This design was run with a modified .lib file in place of the original IHP SG13G2 PDK's. Gate delays, capacitances and power were changed (see the excerpt below), so these are not the results of the original IHP SG13G2. The PDK's .lef, .gds and wire RC files are unchanged.

==> config.mk <==
export PLATFORM = ihp-sg13g2
export DESIGN_NAME = seq_bin2bcd_flat
export DESIGN_NICKNAME = d
export VERILOG_FILES = /design/src/rtl/seq_bin2bcd_if.sv /design/src/rtl/seq_bin2bcd.sv /design/src/flat_wrapper.sv
export SDC_FILE = /design/constraint.sdc
export NUM_CORES = 1
export LEC_CHECK = 0
export ABC_AREA = 1
export BUFFER_PORTS_ARGS = -buffer_cell sg13g2_buf_2
export CORE_UTILIZATION = 30
export CTS_CLUSTER_SIZE = 5
export DETAILED_ROUTE_END_ITERATION = 6
export GPL_ROUTABILITY_DRIVEN = 0
export LIB_FILES = /design/modified/sg13g2_stdcell_typ_1p20V_25C.lib
export PLACE_DENSITY = 0.52
export SYNTH_ARGS = -nofsm -noshare
export SYNTH_HDL_FRONTEND = slang
export SYNTH_SLANG_ARGS = --single-unit
==> constraint.sdc <==
create_clock -name clk -period 0.8 [get_ports clk]
set_input_delay 0.16 -clock clk [delete_from_list [all_inputs] [get_ports clk]]
set_output_delay 0.16 -clock clk [all_outputs]
set_load 0.005 [all_outputs]
==> src/rtl/seq_bin2bcd_if.sv <==
// Start/done handshake and result bundle for the sequential
// binary-to-BCD converter.
interface seq_bin2bcd_if #(
    parameter int BIN_W  = 18,
    parameter int DIGITS = 6
);
    logic                  start;
    logic [BIN_W-1:0]      bin_in;
    logic                  busy;
    logic                  done;
    logic [4*DIGITS-1:0]   bcd_out;
    logic                  overflow;
    logic                  neg;

    modport master (
        output start, bin_in,
        input  busy, done, bcd_out, overflow, neg
    );

    modport slave (
        input  start, bin_in,
        output busy, done, bcd_out, overflow, neg
    );
endinterface

==> src/rtl/seq_bin2bcd.sv <==
// Iterative double-dabble binary-to-BCD converter, one bit per clock.
// Define SEQ_BIN2BCD_SIGNED_EN for two's-complement input with a sign flag.
module seq_bin2bcd #(
    parameter int BIN_W  = 18,
    parameter int DIGITS = 6
) (
    input logic         clk,
    input logic         rst_n,
    seq_bin2bcd_if.slave bus
);
    localparam int BCD_W = 4 * DIGITS;
    localparam int CNT_W = $clog2(BIN_W);

    localparam logic [1:0] IDLE  = 2'd0;
    localparam logic [1:0] SHIFT = 2'd1;
    localparam logic [1:0] DONE  = 2'd2;

    logic [1:0]       state;
    logic [BIN_W-1:0] operand;
    logic [BCD_W-1:0] scratch;
    logic [BCD_W-1:0] adj;
    logic [BCD_W-1:0] scratch_nxt;
    logic [CNT_W-1:0] cnt;
    logic             sticky;
    logic             carry;
    logic             busy;
    logic             done;
    logic [BCD_W-1:0] bcd;
    logic             ovf;
    logic [BIN_W-1:0] mag;

    // Every digit is corrected from the current value before the shift
    always_comb begin
        adj = scratch;
        for (int k = 0; k < DIGITS; k++) begin
            if (scratch[4*k +: 4] >= 4'd5)
                adj[4*k +: 4] = scratch[4*k +: 4] + 4'd3;
        end
    end

    assign carry       = adj[BCD_W-1];
    assign scratch_nxt = {adj[BCD_W-2:0], operand[BIN_W-1]};

`ifdef SEQ_BIN2BCD_SIGNED_EN
    logic sign;
    logic sign_q;
    logic neg_q;

    assign sign = bus.bin_in[BIN_W-1];
    // -2^(BIN_W-1) negates to itself, which reads correctly as unsigned
    assign mag  = sign ? (~bus.bin_in + 1'b1) : bus.bin_in;
    assign bus.neg = neg_q;

    always_ff @(posedge clk or negedge rst_n) begin
        if (!rst_n) begin
            sign_q <= 1'b0;
            neg_q  <= 1'b0;
        end else begin
            if (bus.start && (state == IDLE || state == DONE))
                sign_q <= sign;
            if (state == SHIFT && cnt == '0)
                neg_q <= sign_q;
        end
    end
`else
    assign mag     = bus.bin_in;
    assign bus.neg = 1'b0;
`endif

    always_ff @(posedge clk or negedge rst_n) begin
        if (!rst_n) begin
            state   <= IDLE;
            operand <= '0;
            scratch <= '0;
            cnt     <= '0;
            sticky  <= 1'b0;
            busy    <= 1'b0;
            done    <= 1'b0;
            bcd     <= '0;
            ovf     <= 1'b0;
        end else begin
            done <= 1'b0;
            case (state)
                IDLE, DONE: begin
                    // The edge leaving DONE doubles as the next accept slot
                    if (bus.start) begin
                        operand <= mag;
                        scratch <= '0;
                        sticky  <= 1'b0;
                        cnt     <= CNT_W'(BIN_W - 1);
                        busy    <= 1'b1;
                        state   <= SHIFT;
                    end else begin
                        busy  <= 1'b0;
                        state <= IDLE;
                    end
                end
                SHIFT: begin
                    scratch <= scratch_nxt;
                    operand <= {operand[BIN_W-2:0], 1'b0};
                    sticky  <= sticky | carry;
                    if (cnt == '0) begin
                        bcd   <= scratch_nxt;
                        ovf   <= sticky | carry;
                        done  <= 1'b1;
                        state <= DONE;
                    end else begin
                        cnt <= cnt - 1'b1;
                    end
                end
                default: begin
                    busy  <= 1'b0;
                    state <= IDLE;
                end
            endcase
        end
    end

    assign bus.busy     = busy;
    assign bus.done     = done;
    assign bus.bcd_out  = bcd;
    assign bus.overflow = ovf;
endmodule

==> src/flat_wrapper.sv <==
// flat-port wrapper written by rule: the top's interface ports become plain ports
module seq_bin2bcd_flat 
#(
    parameter int BIN_W  = 18,
    parameter int DIGITS = 6
)
  (clk, rst_n, bus_start, bus_bin_in, bus_busy, bus_done, bus_bcd_out, bus_overflow, bus_neg);
  seq_bin2bcd_if #(.BIN_W(BIN_W), .DIGITS(DIGITS)) bus_i ();
  input logic clk;
  input logic rst_n;
  input wire logic [$bits(bus_i.start)-1:0] bus_start;
  input wire logic [$bits(bus_i.bin_in)-1:0] bus_bin_in;
  output wire logic [$bits(bus_i.busy)-1:0] bus_busy;
  output wire logic [$bits(bus_i.done)-1:0] bus_done;
  output wire logic [$bits(bus_i.bcd_out)-1:0] bus_bcd_out;
  output wire logic [$bits(bus_i.overflow)-1:0] bus_overflow;
  output wire logic [$bits(bus_i.neg)-1:0] bus_neg;
  assign bus_i.start = bus_start;
  assign bus_i.bin_in = bus_bin_in;
  assign bus_busy = bus_i.busy;
  assign bus_done = bus_i.done;
  assign bus_bcd_out = bus_i.bcd_out;
  assign bus_overflow = bus_i.overflow;
  assign bus_neg = bus_i.neg;
  seq_bin2bcd #(.BIN_W(BIN_W), .DIGITS(DIGITS)) u_core (.clk(clk), .rst_n(rst_n), .bus(bus_i));
endmodule
==> ihp-sg13g2_excerpts/config.mk <==
# Excerpt of ihp-sg13g2/config.mk
# A value set with ?= is a default, which the design's own settings replace.
export DONT_USE_CELLS += \
sg13g2_lgcp_1 \
sg13g2_sighold \
sg13g2_slgcp_1 \
sg13g2_dfrbp_2
export IO_PLACER_V ?= Metal2
export IO_PLACER_H ?= Metal3
export CORE_MARGIN ?= 17.5
export PLACE_DENSITY ?= 0.65
export MIN_ROUTING_LAYER    ?= Metal2
export MAX_ROUTING_LAYER    ?= Metal5
==> ihp-sg13g2_excerpts/tech.lef <==
# Excerpt of ihp-sg13g2/lef/sg13g2_tech.lef
LAYER Metal1
  TYPE ROUTING ;
  DIRECTION HORIZONTAL ;
  PITCH 0.42 ;
  WIDTH 0.16 ;
END Metal1
LAYER Metal2
  TYPE ROUTING ;
  DIRECTION VERTICAL ;
  PITCH 0.48 ;
  WIDTH 0.20 ;
END Metal2
LAYER Metal3
  TYPE ROUTING ;
  DIRECTION HORIZONTAL ;
  PITCH 0.42 ;
  WIDTH 0.20 ;
END Metal3
LAYER Metal4
  TYPE ROUTING ;
  DIRECTION VERTICAL ;
  PITCH 0.48 ;
  WIDTH 0.20 ;
END Metal4
LAYER Metal5
  TYPE ROUTING ;
  DIRECTION HORIZONTAL ;
  PITCH 0.42 ;
  WIDTH 0.20 ;
END Metal5
# Excerpt of ihp-sg13g2/lef/sg13g2_stdcell.lef
SITE CoreSite
  CLASS CORE ;
  SIZE 0.48 BY 3.78 ;
END CoreSite
==> ihp-sg13g2_excerpts/setRC.tcl <==
# Excerpt of ihp-sg13g2/setRC.tcl
# kohm/um and pF/um, for estimates until the routed wires are extracted.
set_layer_rc -layer Metal2 -resistance 2.53519E-03 -capacitance 1.69121E-04
set_layer_rc -layer Metal3 -resistance 1.54329E-03 -capacitance 1.82832E-04
set_layer_rc -layer Metal4 -resistance 6.31424E-04 -capacitance 1.66454E-04
set_layer_rc -layer Metal5 -resistance 6.84051E-04 -capacitance 8.57431E-05
set_wire_rc -signal -resistance 2.07259E-03 -capacitance 1.73072E-04
set_wire_rc -clock -resistance 2.48603E-03 -capacitance 1.44812E-04
==> ihp-sg13g2_excerpts/modified/cells.lib <==
/* Modified .lib (not the original IHP SG13G2 values) */
/* Excerpt of the modified library that the flow read. It holds, for a selection of cell families,
   the type with the most instances after synthesis. Some cells of the worst setup path after
   synthesis are included. Some of that path's arcs have their delay table, with only the index
   points near the path's slews and loads. Further tables are examples, with their first few index
   points only. Everything else is left out. */
/* /design/modified/sg13g2_stdcell_typ_1p20V_25C.lib (modified) */
library (sg13g2_stdcell_typ_1p20V_25C) {
  delay_model : table_lookup;
  capacitive_load_unit (1,pf);
  leakage_power_unit : "1pW";
  time_unit : "1ns";
  voltage_unit : "1V";
  nom_voltage : 1.2;
  power_lut_template (POWER_7x7ds1) {
    variable_1 : input_transition_time;
    variable_2 : total_output_net_capacitance;
  }
  lu_table_template (TIMING_DELAY_7x7ds1) {
    variable_1 : input_net_transition;
    variable_2 : total_output_net_capacitance;
  }
  power_lut_template (passive_POWER_7x1ds1) {
    variable_1 : input_transition_time;
  }
  cell (sg13g2_a22oi_1) {
    area : 10.8486;
    cell_leakage_power : 290.228;
    pin (Y) {
      direction : "output";
      function : "!((A1*A2)+(B1*B2))";
      max_capacitance : 0.3;
      timing () {
        related_pin : "A1";
        timing_sense : negative_unate;
        timing_type : combinational;
        cell_rise (TIMING_DELAY_7x7ds1) {
          index_1 ("0.0186, 0.0966");
          index_2 ("0.001, 0.0234, 0.039");
          values ( \
            "0.0427195, 0.146585, 0.217835", \
            "0.0648021, 0.172896, 0.244442" \
          );
        }
      }
    }
    pin (A1) {
      direction : "input";
      capacitance : 0.00328983;
    }
    pin (A2) {
      direction : "input";
      capacitance : 0.00328143;
    }
    pin (B1) {
      direction : "input";
      capacitance : 0.00322014;
    }
    pin (B2) {
      direction : "input";
      capacitance : 0.00319631;
    }
  }
  cell (sg13g2_and2_1) {
    area : 9.072;
    cell_leakage_power : 304.118;
    pin (X) {
      direction : "output";
      function : "(A*B)";
      max_capacitance : 0.3;
      timing () {
        related_pin : "A";
        timing_sense : positive_unate;
        timing_type : combinational;
        cell_rise (TIMING_DELAY_7x7ds1) {
          index_1 ("0.0186, 0.0966, 0.174");
          index_2 ("0.001, 0.0234, 0.039");
          values ( \
            "0.0331487, 0.067541, 0.0893925", \
            "0.0492436, 0.0841225, 0.105936", \
            "0.0598055, 0.0950975, 0.117024" \
          );
        }
      }
    }
    pin (A) {
      direction : "input";
      capacitance : 0.00231373;
    }
    pin (B) {
      direction : "input";
      capacitance : 0.00230787;
    }
  }
  cell (sg13g2_buf_1) {
    area : 7.2576;
    cell_leakage_power : 151.134;
    pin (X) {
      direction : "output";
      function : "A";
      max_capacitance : 0.3;
      timing () {
        related_pin : "A";
        timing_sense : positive_unate;
        timing_type : combinational;
        cell_rise (TIMING_DELAY_7x7ds1) {
          index_1 ("0.0186, 0.0966, 0.174");
          index_2 ("0.0234, 0.039");
          values ( \
            "0.0576575, 0.0794455", \
            "0.074614, 0.0964375", \
            "0.0853895, 0.107172" \
          );
        }
      }
    }
    pin (A) {
      direction : "input";
      capacitance : 0.00167491;
    }
  }
  cell (sg13g2_dfrbpq_1) {
    area : 48.9888;
    cell_leakage_power : 775.984;
    pin (Q) {
      direction : "output";
      function : "IQ";
      max_capacitance : 0.3;
      timing () {
        related_pin : "CLK";
        timing_sense : non_unate;
        timing_type : rising_edge;
        cell_rise (TIMING_DELAY_7x7ds1) {
          index_1 ("0.0186, 0.0966");
          index_2 ("0.001, 0.0234, 0.039");
          values ( \
            "0.0875347, 0.124071, 0.148328", \
            "0.108574, 0.145433, 0.169755" \
          );
        }
      }
    }
    pin (CLK) {
      direction : "input";
      capacitance : 0.00229883;
      internal_power () {
        rise_power (passive_POWER_7x1ds1) {
          index_1 ("0.0186, 0.0966");
          values ( \
            "0.00983165, 0.00948784" \
          );
        }
      }
    }
    pin (D) {
      direction : "input";
      capacitance : 0.00117828;
    }
    pin (RESET_B) {
      direction : "input";
      capacitance : 0.00422193;
    }
    ff (IQ,IQN) {
      clear : "RESET_B'";
      clocked_on : "CLK";
      next_state : "D";
    }
  }
  cell (sg13g2_inv_1) {
    area : 5.4432;
    cell_leakage_power : 144.907;
    pin (Y) {
      direction : "output";
      function : "!(A)";
      max_capacitance : 0.3;
      timing () {
        related_pin : "A";
        timing_sense : negative_unate;
        timing_type : combinational;
        cell_rise (TIMING_DELAY_7x7ds1) {
          index_1 ("0.0186, 0.0966, 0.174");
          index_2 ("0.001, 0.0234, 0.039, 0.0648");
          values ( \
            "0.0168631, 0.0696155, 0.105072, 0.163602", \
            "0.0326634, 0.104451, 0.14132, 0.20004", \
            "0.0405566, 0.132045, 0.173214, 0.234481" \
          );
        }
      }
    }
    pin (A) {
      direction : "input";
      capacitance : 0.00249468;
    }
  }
  cell (sg13g2_nand2_1) {
    area : 7.2576;
    cell_leakage_power : 154.367;
    pin (Y) {
      direction : "output";
      function : "!(A*B)";
      max_capacitance : 0.3;
      timing () {
        related_pin : "A";
        timing_sense : negative_unate;
        timing_type : combinational;
        cell_rise (TIMING_DELAY_7x7ds1) {
          index_1 ("0.0186, 0.0966, 0.174");
          index_2 ("0.001, 0.0234");
          values ( \
            "0.0152211, 0.0581964", \
            "0.0292828, 0.0867737", \
            "0.0363001, 0.109416" \
          );
        }
      }
      internal_power () {
        related_pin : "B";
        rise_power (POWER_7x7ds1) {
          index_1 ("0.0186, 0.0966");
          index_2 ("0.001, 0.0234, 0.039");
          values ( \
            "0.00157288, 0.00169185, 0.00167195", \
            "0.00144987, 0.00158208, 0.00158627" \
          );
        }
      }
    }
    pin (A) {
      direction : "input";
      capacitance : 0.00274163;
    }
    pin (B) {
      direction : "input";
      capacitance : 0.00282921;
    }
  }
  cell (sg13g2_nor2_2) {
    area : 10.8864;
    pin (Y) {
      direction : "output";
      function : "!(A+B)";
      max_capacitance : 0.3;
      timing () {
        related_pin : "B";
        timing_sense : negative_unate;
        timing_type : combinational;
        cell_fall (TIMING_DELAY_7x7ds1) {
          index_1 ("0.0186, 0.0966");
          index_2 ("0.001, 0.0234");
          values ( \
            "0.0118543, 0.0285662", \
            "0.02318, 0.0522299" \
          );
        }
      }
    }
    pin (A) {
      direction : "input";
      capacitance : 0.00464266;
    }
    pin (B) {
      direction : "input";
      capacitance : 0.00448346;
    }
  }
  cell (sg13g2_nor2b_1) {
    area : 9.072;
    cell_leakage_power : 371.235;
    pin (Y) {
      direction : "output";
      function : "!(A+!B_N)";
      max_capacitance : 0.3;
      internal_power () {
        related_pin : "B_N";
        rise_power (POWER_7x7ds1) {
          index_1 ("0.0186, 0.0966");
          index_2 ("0.001, 0.0234");
          values ( \
            "0.00331804, 0.00344523", \
            "0.00324227, 0.00340508" \
          );
        }
      }
    }
    pin (A) {
      direction : "input";
      capacitance : 0.00233878;
    }
    pin (B_N) {
      direction : "input";
      capacitance : 0.00181274;
    }
  }
  cell (sg13g2_o21ai_1) {
    area : 9.072;
    cell_leakage_power : 184.894;
    pin (Y) {
      direction : "output";
      function : "!((A1+A2)*B1)";
      max_capacitance : 0.3;
      timing () {
        related_pin : "A2";
        timing_sense : negative_unate;
        timing_type : combinational;
        cell_fall (TIMING_DELAY_7x7ds1) {
          index_1 ("0.0186, 0.0966, 0.174");
          index_2 ("0.001, 0.0234, 0.039");
          values ( \
            "0.0326376, 0.110949, 0.164224", \
            "0.0519294, 0.140055, 0.194018", \
            "0.0624752, 0.164051, 0.220572" \
          );
        }
      }
    }
    pin (A1) {
      direction : "input";
      capacitance : 0.0032704;
    }
    pin (A2) {
      direction : "input";
      capacitance : 0.00324038;
    }
    pin (B1) {
      direction : "input";
      capacitance : 0.00311334;
    }
  }
  cell (sg13g2_tielo) {
    area : 7.2576;
    cell_leakage_power : 128.423;
    pin (L_LO) {
      direction : "output";
      function : "0";
    }
  }
  cell (sg13g2_xnor2_1) {
    area : 14.5152;
    cell_leakage_power : 348.633;
    pin (Y) {
      direction : "output";
      function : "!(A^B)";
      max_capacitance : 0.3;
      timing () {
        related_pin : "A";
        timing_sense : non_unate;
        timing_type : combinational;
        cell_rise (TIMING_DELAY_7x7ds1) {
          index_1 ("0.0186, 0.0966, 0.174");
          index_2 ("0.001, 0.0234");
          values ( \
            "0.0440608, 0.150996", \
            "0.0663696, 0.177052", \
            "0.0802282, 0.199557" \
          );
        }
      }
    }
    pin (A) {
      direction : "input";
      capacitance : 0.00646506;
    }
    pin (B) {
      direction : "input";
      capacitance : 0.00585156;
    }
  }
}
The following results are with the modified .lib, not the original.
* Use of the excerpt's cells after synthesis
** Instances and area
- nand2_1 :: count 108, area 783.8 µm²
- dfrbpq_1 :: count 77, area 3772.1 µm²
- nor2b_1 :: count 68, area 616.9 µm²
- inv_1 :: count 65, area 353.8 µm²
- o21ai_1 :: count 21, area 190.5 µm²
- a22oi_1 :: count 17, area 184.4 µm²
- buf_1 :: count 12, area 87.1 µm²
- xnor2_1 :: count 5, area 72.6 µm²
- nor2_2 :: count 2, area 21.8 µm²
- and2_1 :: count 1, area 9.1 µm²
- tielo :: count 1, area 7.3 µm²
- other types (12) :: count 70, area 595.1 µm²
- total :: count 447, area 6694.5 µm²

* Cell delays on the worst setup path before layout
OpenSTA, ideal clock, no wires.
** Launch
- Path kind :: in2reg
- Arrival at the input port :: 0.1600 ns
** Arc by arc
- nor2b_1 :: arc B_N->Y, edge in and out rise->rise, input slew 0.0000 ns, load 0.0105 pF, cell delay 0.0718 ns
- nor2_2 :: arc B->Y, edge in and out rise->fall, input slew 0.0626 ns, load 0.0203 pF, cell delay 0.0386 ns
- inv_1 :: arc A->Y, edge in and out fall->rise, input slew 0.0282 ns, load 0.0256 pF, cell delay 0.0790 ns
- buf_1 :: arc A->X, edge in and out rise->rise, input slew 0.0910 ns, load 0.0342 pF, cell delay 0.0885 ns
- o21ai_1 :: arc A2->Y, edge in and out rise->fall, input slew 0.0738 ns, load 0.0012 pF, cell delay 0.0470 ns
** End of the path
- Arrival time :: 0.4850 ns
- Required time :: 0.7331 ns
- Setup slack :: 0.2480 ns

The following results are with the modified .lib, not the original.
==> flow_summary.ini <==
[outcome]
status = complete, but fails checks
violations = max-fanout violations

[synthesis]
synth-compound-area-share_pct = 6.87
ys_warn_count = 1
seq_area_frac_synth_pct = 56.3
syn-num-nets = 468
ys_types = 23
synth_comb_area_leader = simple AND/OR/NAND/NOR gates
synth-xor-area-share_pct = 1.30
avgSynthCellArea_um2 = 15.0
synth_area_mm2 = 0.00670
synthCells = 447
ys_ff_latch = 77
synth_ff_type = dfrbpq_1
synthMuxAreaShare_pct = 0
synth-simple-area-share_pct = 28.0

[die]
die_h_um = 184
row_count = 39
n_tap_cell = 0
die_area_mm2 = 0.0340
die_x_um = 184
ioPinCount = 49
coreArea_mm2 = 0.0219
start_util_pct = 30.5

[grt]
grt_usage_pct = 5.02
grt_pass1_wl_um = 19500
grt_pass1_vias = 3219
grt-ovfl-total = 0
grt_start_max_net_pins = 17
antenna_found_initial = 0

[clock_network]
clock-sinks = 77
cts_max_level = 4
clockBufferDepth = 2
numCtsBuffers = 17
cts-root-buf = buf_8
path_clk_slew_ns = 0.01
hold_buffers = 0
clk_latency_ns = 0.12
postCtsSetupBuffers = 0
tritoncts = done
cts_resized = 0

[placed_design]
port_buffers = 47
dp_hpwl_um = 8940

[timing]
slew_violations = 0
finalSetupViolations = 0
fmax_mhz = 1600
worst_slew_pin_slew_ns = 0.103
grt_setup_unrepaired = false
relSlewSlack_pct = 95.9
finClkSkew_ns = 0.00921
fin_crit_sh_pct = 78.1
drv_fanout = 1
tns_ns = 0
whs_ns = 0.158
hold_viol_final = 0
min_period_ns = 0.624

[pwr]
switchingPower_mw = 4.00
ir_worst_vdd_uv = 16800
p_int_mw = 12.0
seqPwrFrac_pct = 46.8
p_comb_share_pct = 26.4
pwr-share-clk_pct = 26.8
p_leak_nw = 1960
power_density_mw_per_mm2 = 1980
switching_share_pct = 25.1

[final_layout]
antennaDiodeCount = 0
fill_cells = 1439
final_cell_mix = nand2_1, dfrbpq_1, nor2b_1, inv_1, buf_2
drive_above_1_share_pct = 13.3
layout.nets = 560
multi_input_area_mm2 = 0.00242
final_common_cell = nand2_1
seq_area_mm2 = 0.00377
area_delta_synth_final_pct = 20.3

[drt]
metal2_length_um = 6040
drc = 0
wl_metal4_um = 85
antenna_left = 0
vias = 2889
highest_layer = Metal4
dr.pass1.iters = 4
wl_metal3_um = 5560
wire_per_inst_um = 21.6
wirelength_um = 11700
viasPerCell = 5.35
first_iter_violations = 93

[worst_hold_path]
hold_class = reg -> reg
worstHoldStart = u_core.bus.bcd_out[11]
holdPathEnd = u_core.bus.bcd_out[11]
hold_depth = 2

[critical_path]
crit_required_ns = 0.85
critPathCaptureType = flip-flop
cpPeakStageDelay_ns = 0.11
rr_endpoint = u_core.bus.bcd_out[22]
critPathLaunchType = flip-flop
critPathMaxFanout = 8
arrival_ns = 0.67
path_cells = nor3_2 > nand2_2 > nor2_2 > inv_2 > buf_1 > nand2_1 > nor2b_1 > inv_1
crit_family = simple AND/OR/NAND/NOR gates
crit_slowest_cell = dfrbpq_1
startpoint = u_core.cnt[0]
crit_buf_inv = 3
rr_startpoint = u_core.cnt[0]
worstSetupPathType = reg -> reg
reg2reg_slack_ns = 0.18
worst_r2r_path_depth = 8

[flow_run]
drv_cap = 0
layout make-up:
type	instances	share of cell area (%)
Clock inverter	3	0.203
Multi-Input combinational cell	288	30.1
Timing Repair Buffer	87	8.92
Clock buffer	17	9.30
Inverter	67	4.57
Sequential cell	77	46.8
Tie cell	1	0.0901
Yosys cell counts (2+ instances only):
| master | count | area (um^2) |
|---|---|---|
| nand2_1 | 108 | 784 |
| dfrbpq_1 | 77 | 3770 |
| nor2b_1 | 68 | 617 |
| inv_1 | 65 | 354 |
| nor2_1 | 44 | 319 |
| o21ai_1 | 21 | 191 |
| a22oi_1 | 17 | 184 |
| buf_1 | 12 | 87.1 |
| a21oi_1 | 8 | 72.6 |
| nor3_1 | 8 | 72.6 |
| xnor2_1 | 5 | 72.6 |
| inv_2 | 2 | 14.5 |
| nor2_2 | 2 | 21.8 |
worst max path at each step:
| stage | end | slack (ns) | cells past startpoint |
|---|---|---|---|
| after CTS | u_core.bus.bcd_out[22] | 0.16 | 8 |
| after global placement | u_core.bus.bcd_out[22] | 0.15 | 8 |
| final | u_core.bus.bcd_out[22] | 0.18 | 8 |
| after global routing | u_core.bus.bcd_out[22] | 0.08 | 8 |
| after detailed placement | u_core.bus.bcd_out[22] | 0.16 | 8 |
| after floorplan | u_core.operand[17] | 0.25 | 5 |
flip-flops by register name, indices dropped and copies added, names as in the netlist, 2 cells and up:
name	cells
u_core.operand	18
u_core.state	2
u_core.bus.bcd_out	24
u_core.cnt	5
u_core.scratch	24
tightest hold or removal path, cell delays in order, from the launching register on:
cell	delay, ns
dfrbpq_1	0.09
nand2_1	0.02
nand2_1	0.02
routing by layer:
metal   GRT usage (%)  up-vias
Metal1              -     1614
Metal2           11.6     1256
Metal3           8.74       19
Metal4              0        0
Metal5              0        -
logic make-up (layout without fill, tap and decap cells):
kind of cell	after synthesis	after routing
xor gates and xnor gates	6	6
buffers and inverters	81	174
and+or+nand+nor	235	235
other	1	1
AOI/OAI and AO/OA	47	47
DFF	77	77
stage by stage:
| step | instance area (um^2) | power (mW) | utilization, % | cells | setup WS, ns |
|---|---|---|---|---|---|
| global placement | 7290 | 11.7 | 33.2 | 520 | 0.147 |
| detailed placement | 7290 | 11.8 | 33.2 | 520 | 0.155 |
| floorplan | 6700 | 10.2 | - | 447 | 0.248 |
| finish | 8050 | 16.0 | 36.7 | 540 | 0.176 |
| global route | 8050 | 17.1 | 36.7 | 540 | 0.0832 |
| CTS | 8050 | 16.2 | 36.7 | 540 | 0.156 |
power groups by stage:
| stage | logic [mW] | registers (mW) | clock network [mW] |
|---|---|---|---|
| final | 4.22 | 7.46 | 4.28 |
| after global routing | 4.95 | 7.64 | 4.49 |
| after CTS | 4.32 | 7.48 | 4.35 |
| after detailed placement | 4.30 | 7.47 | 0 |
| after global placement | 4.21 | 7.48 | 0 |
| after floorplan | 2.82 | 7.34 | 0 |
Note: power is estimated with default switching activity, not from simulation.
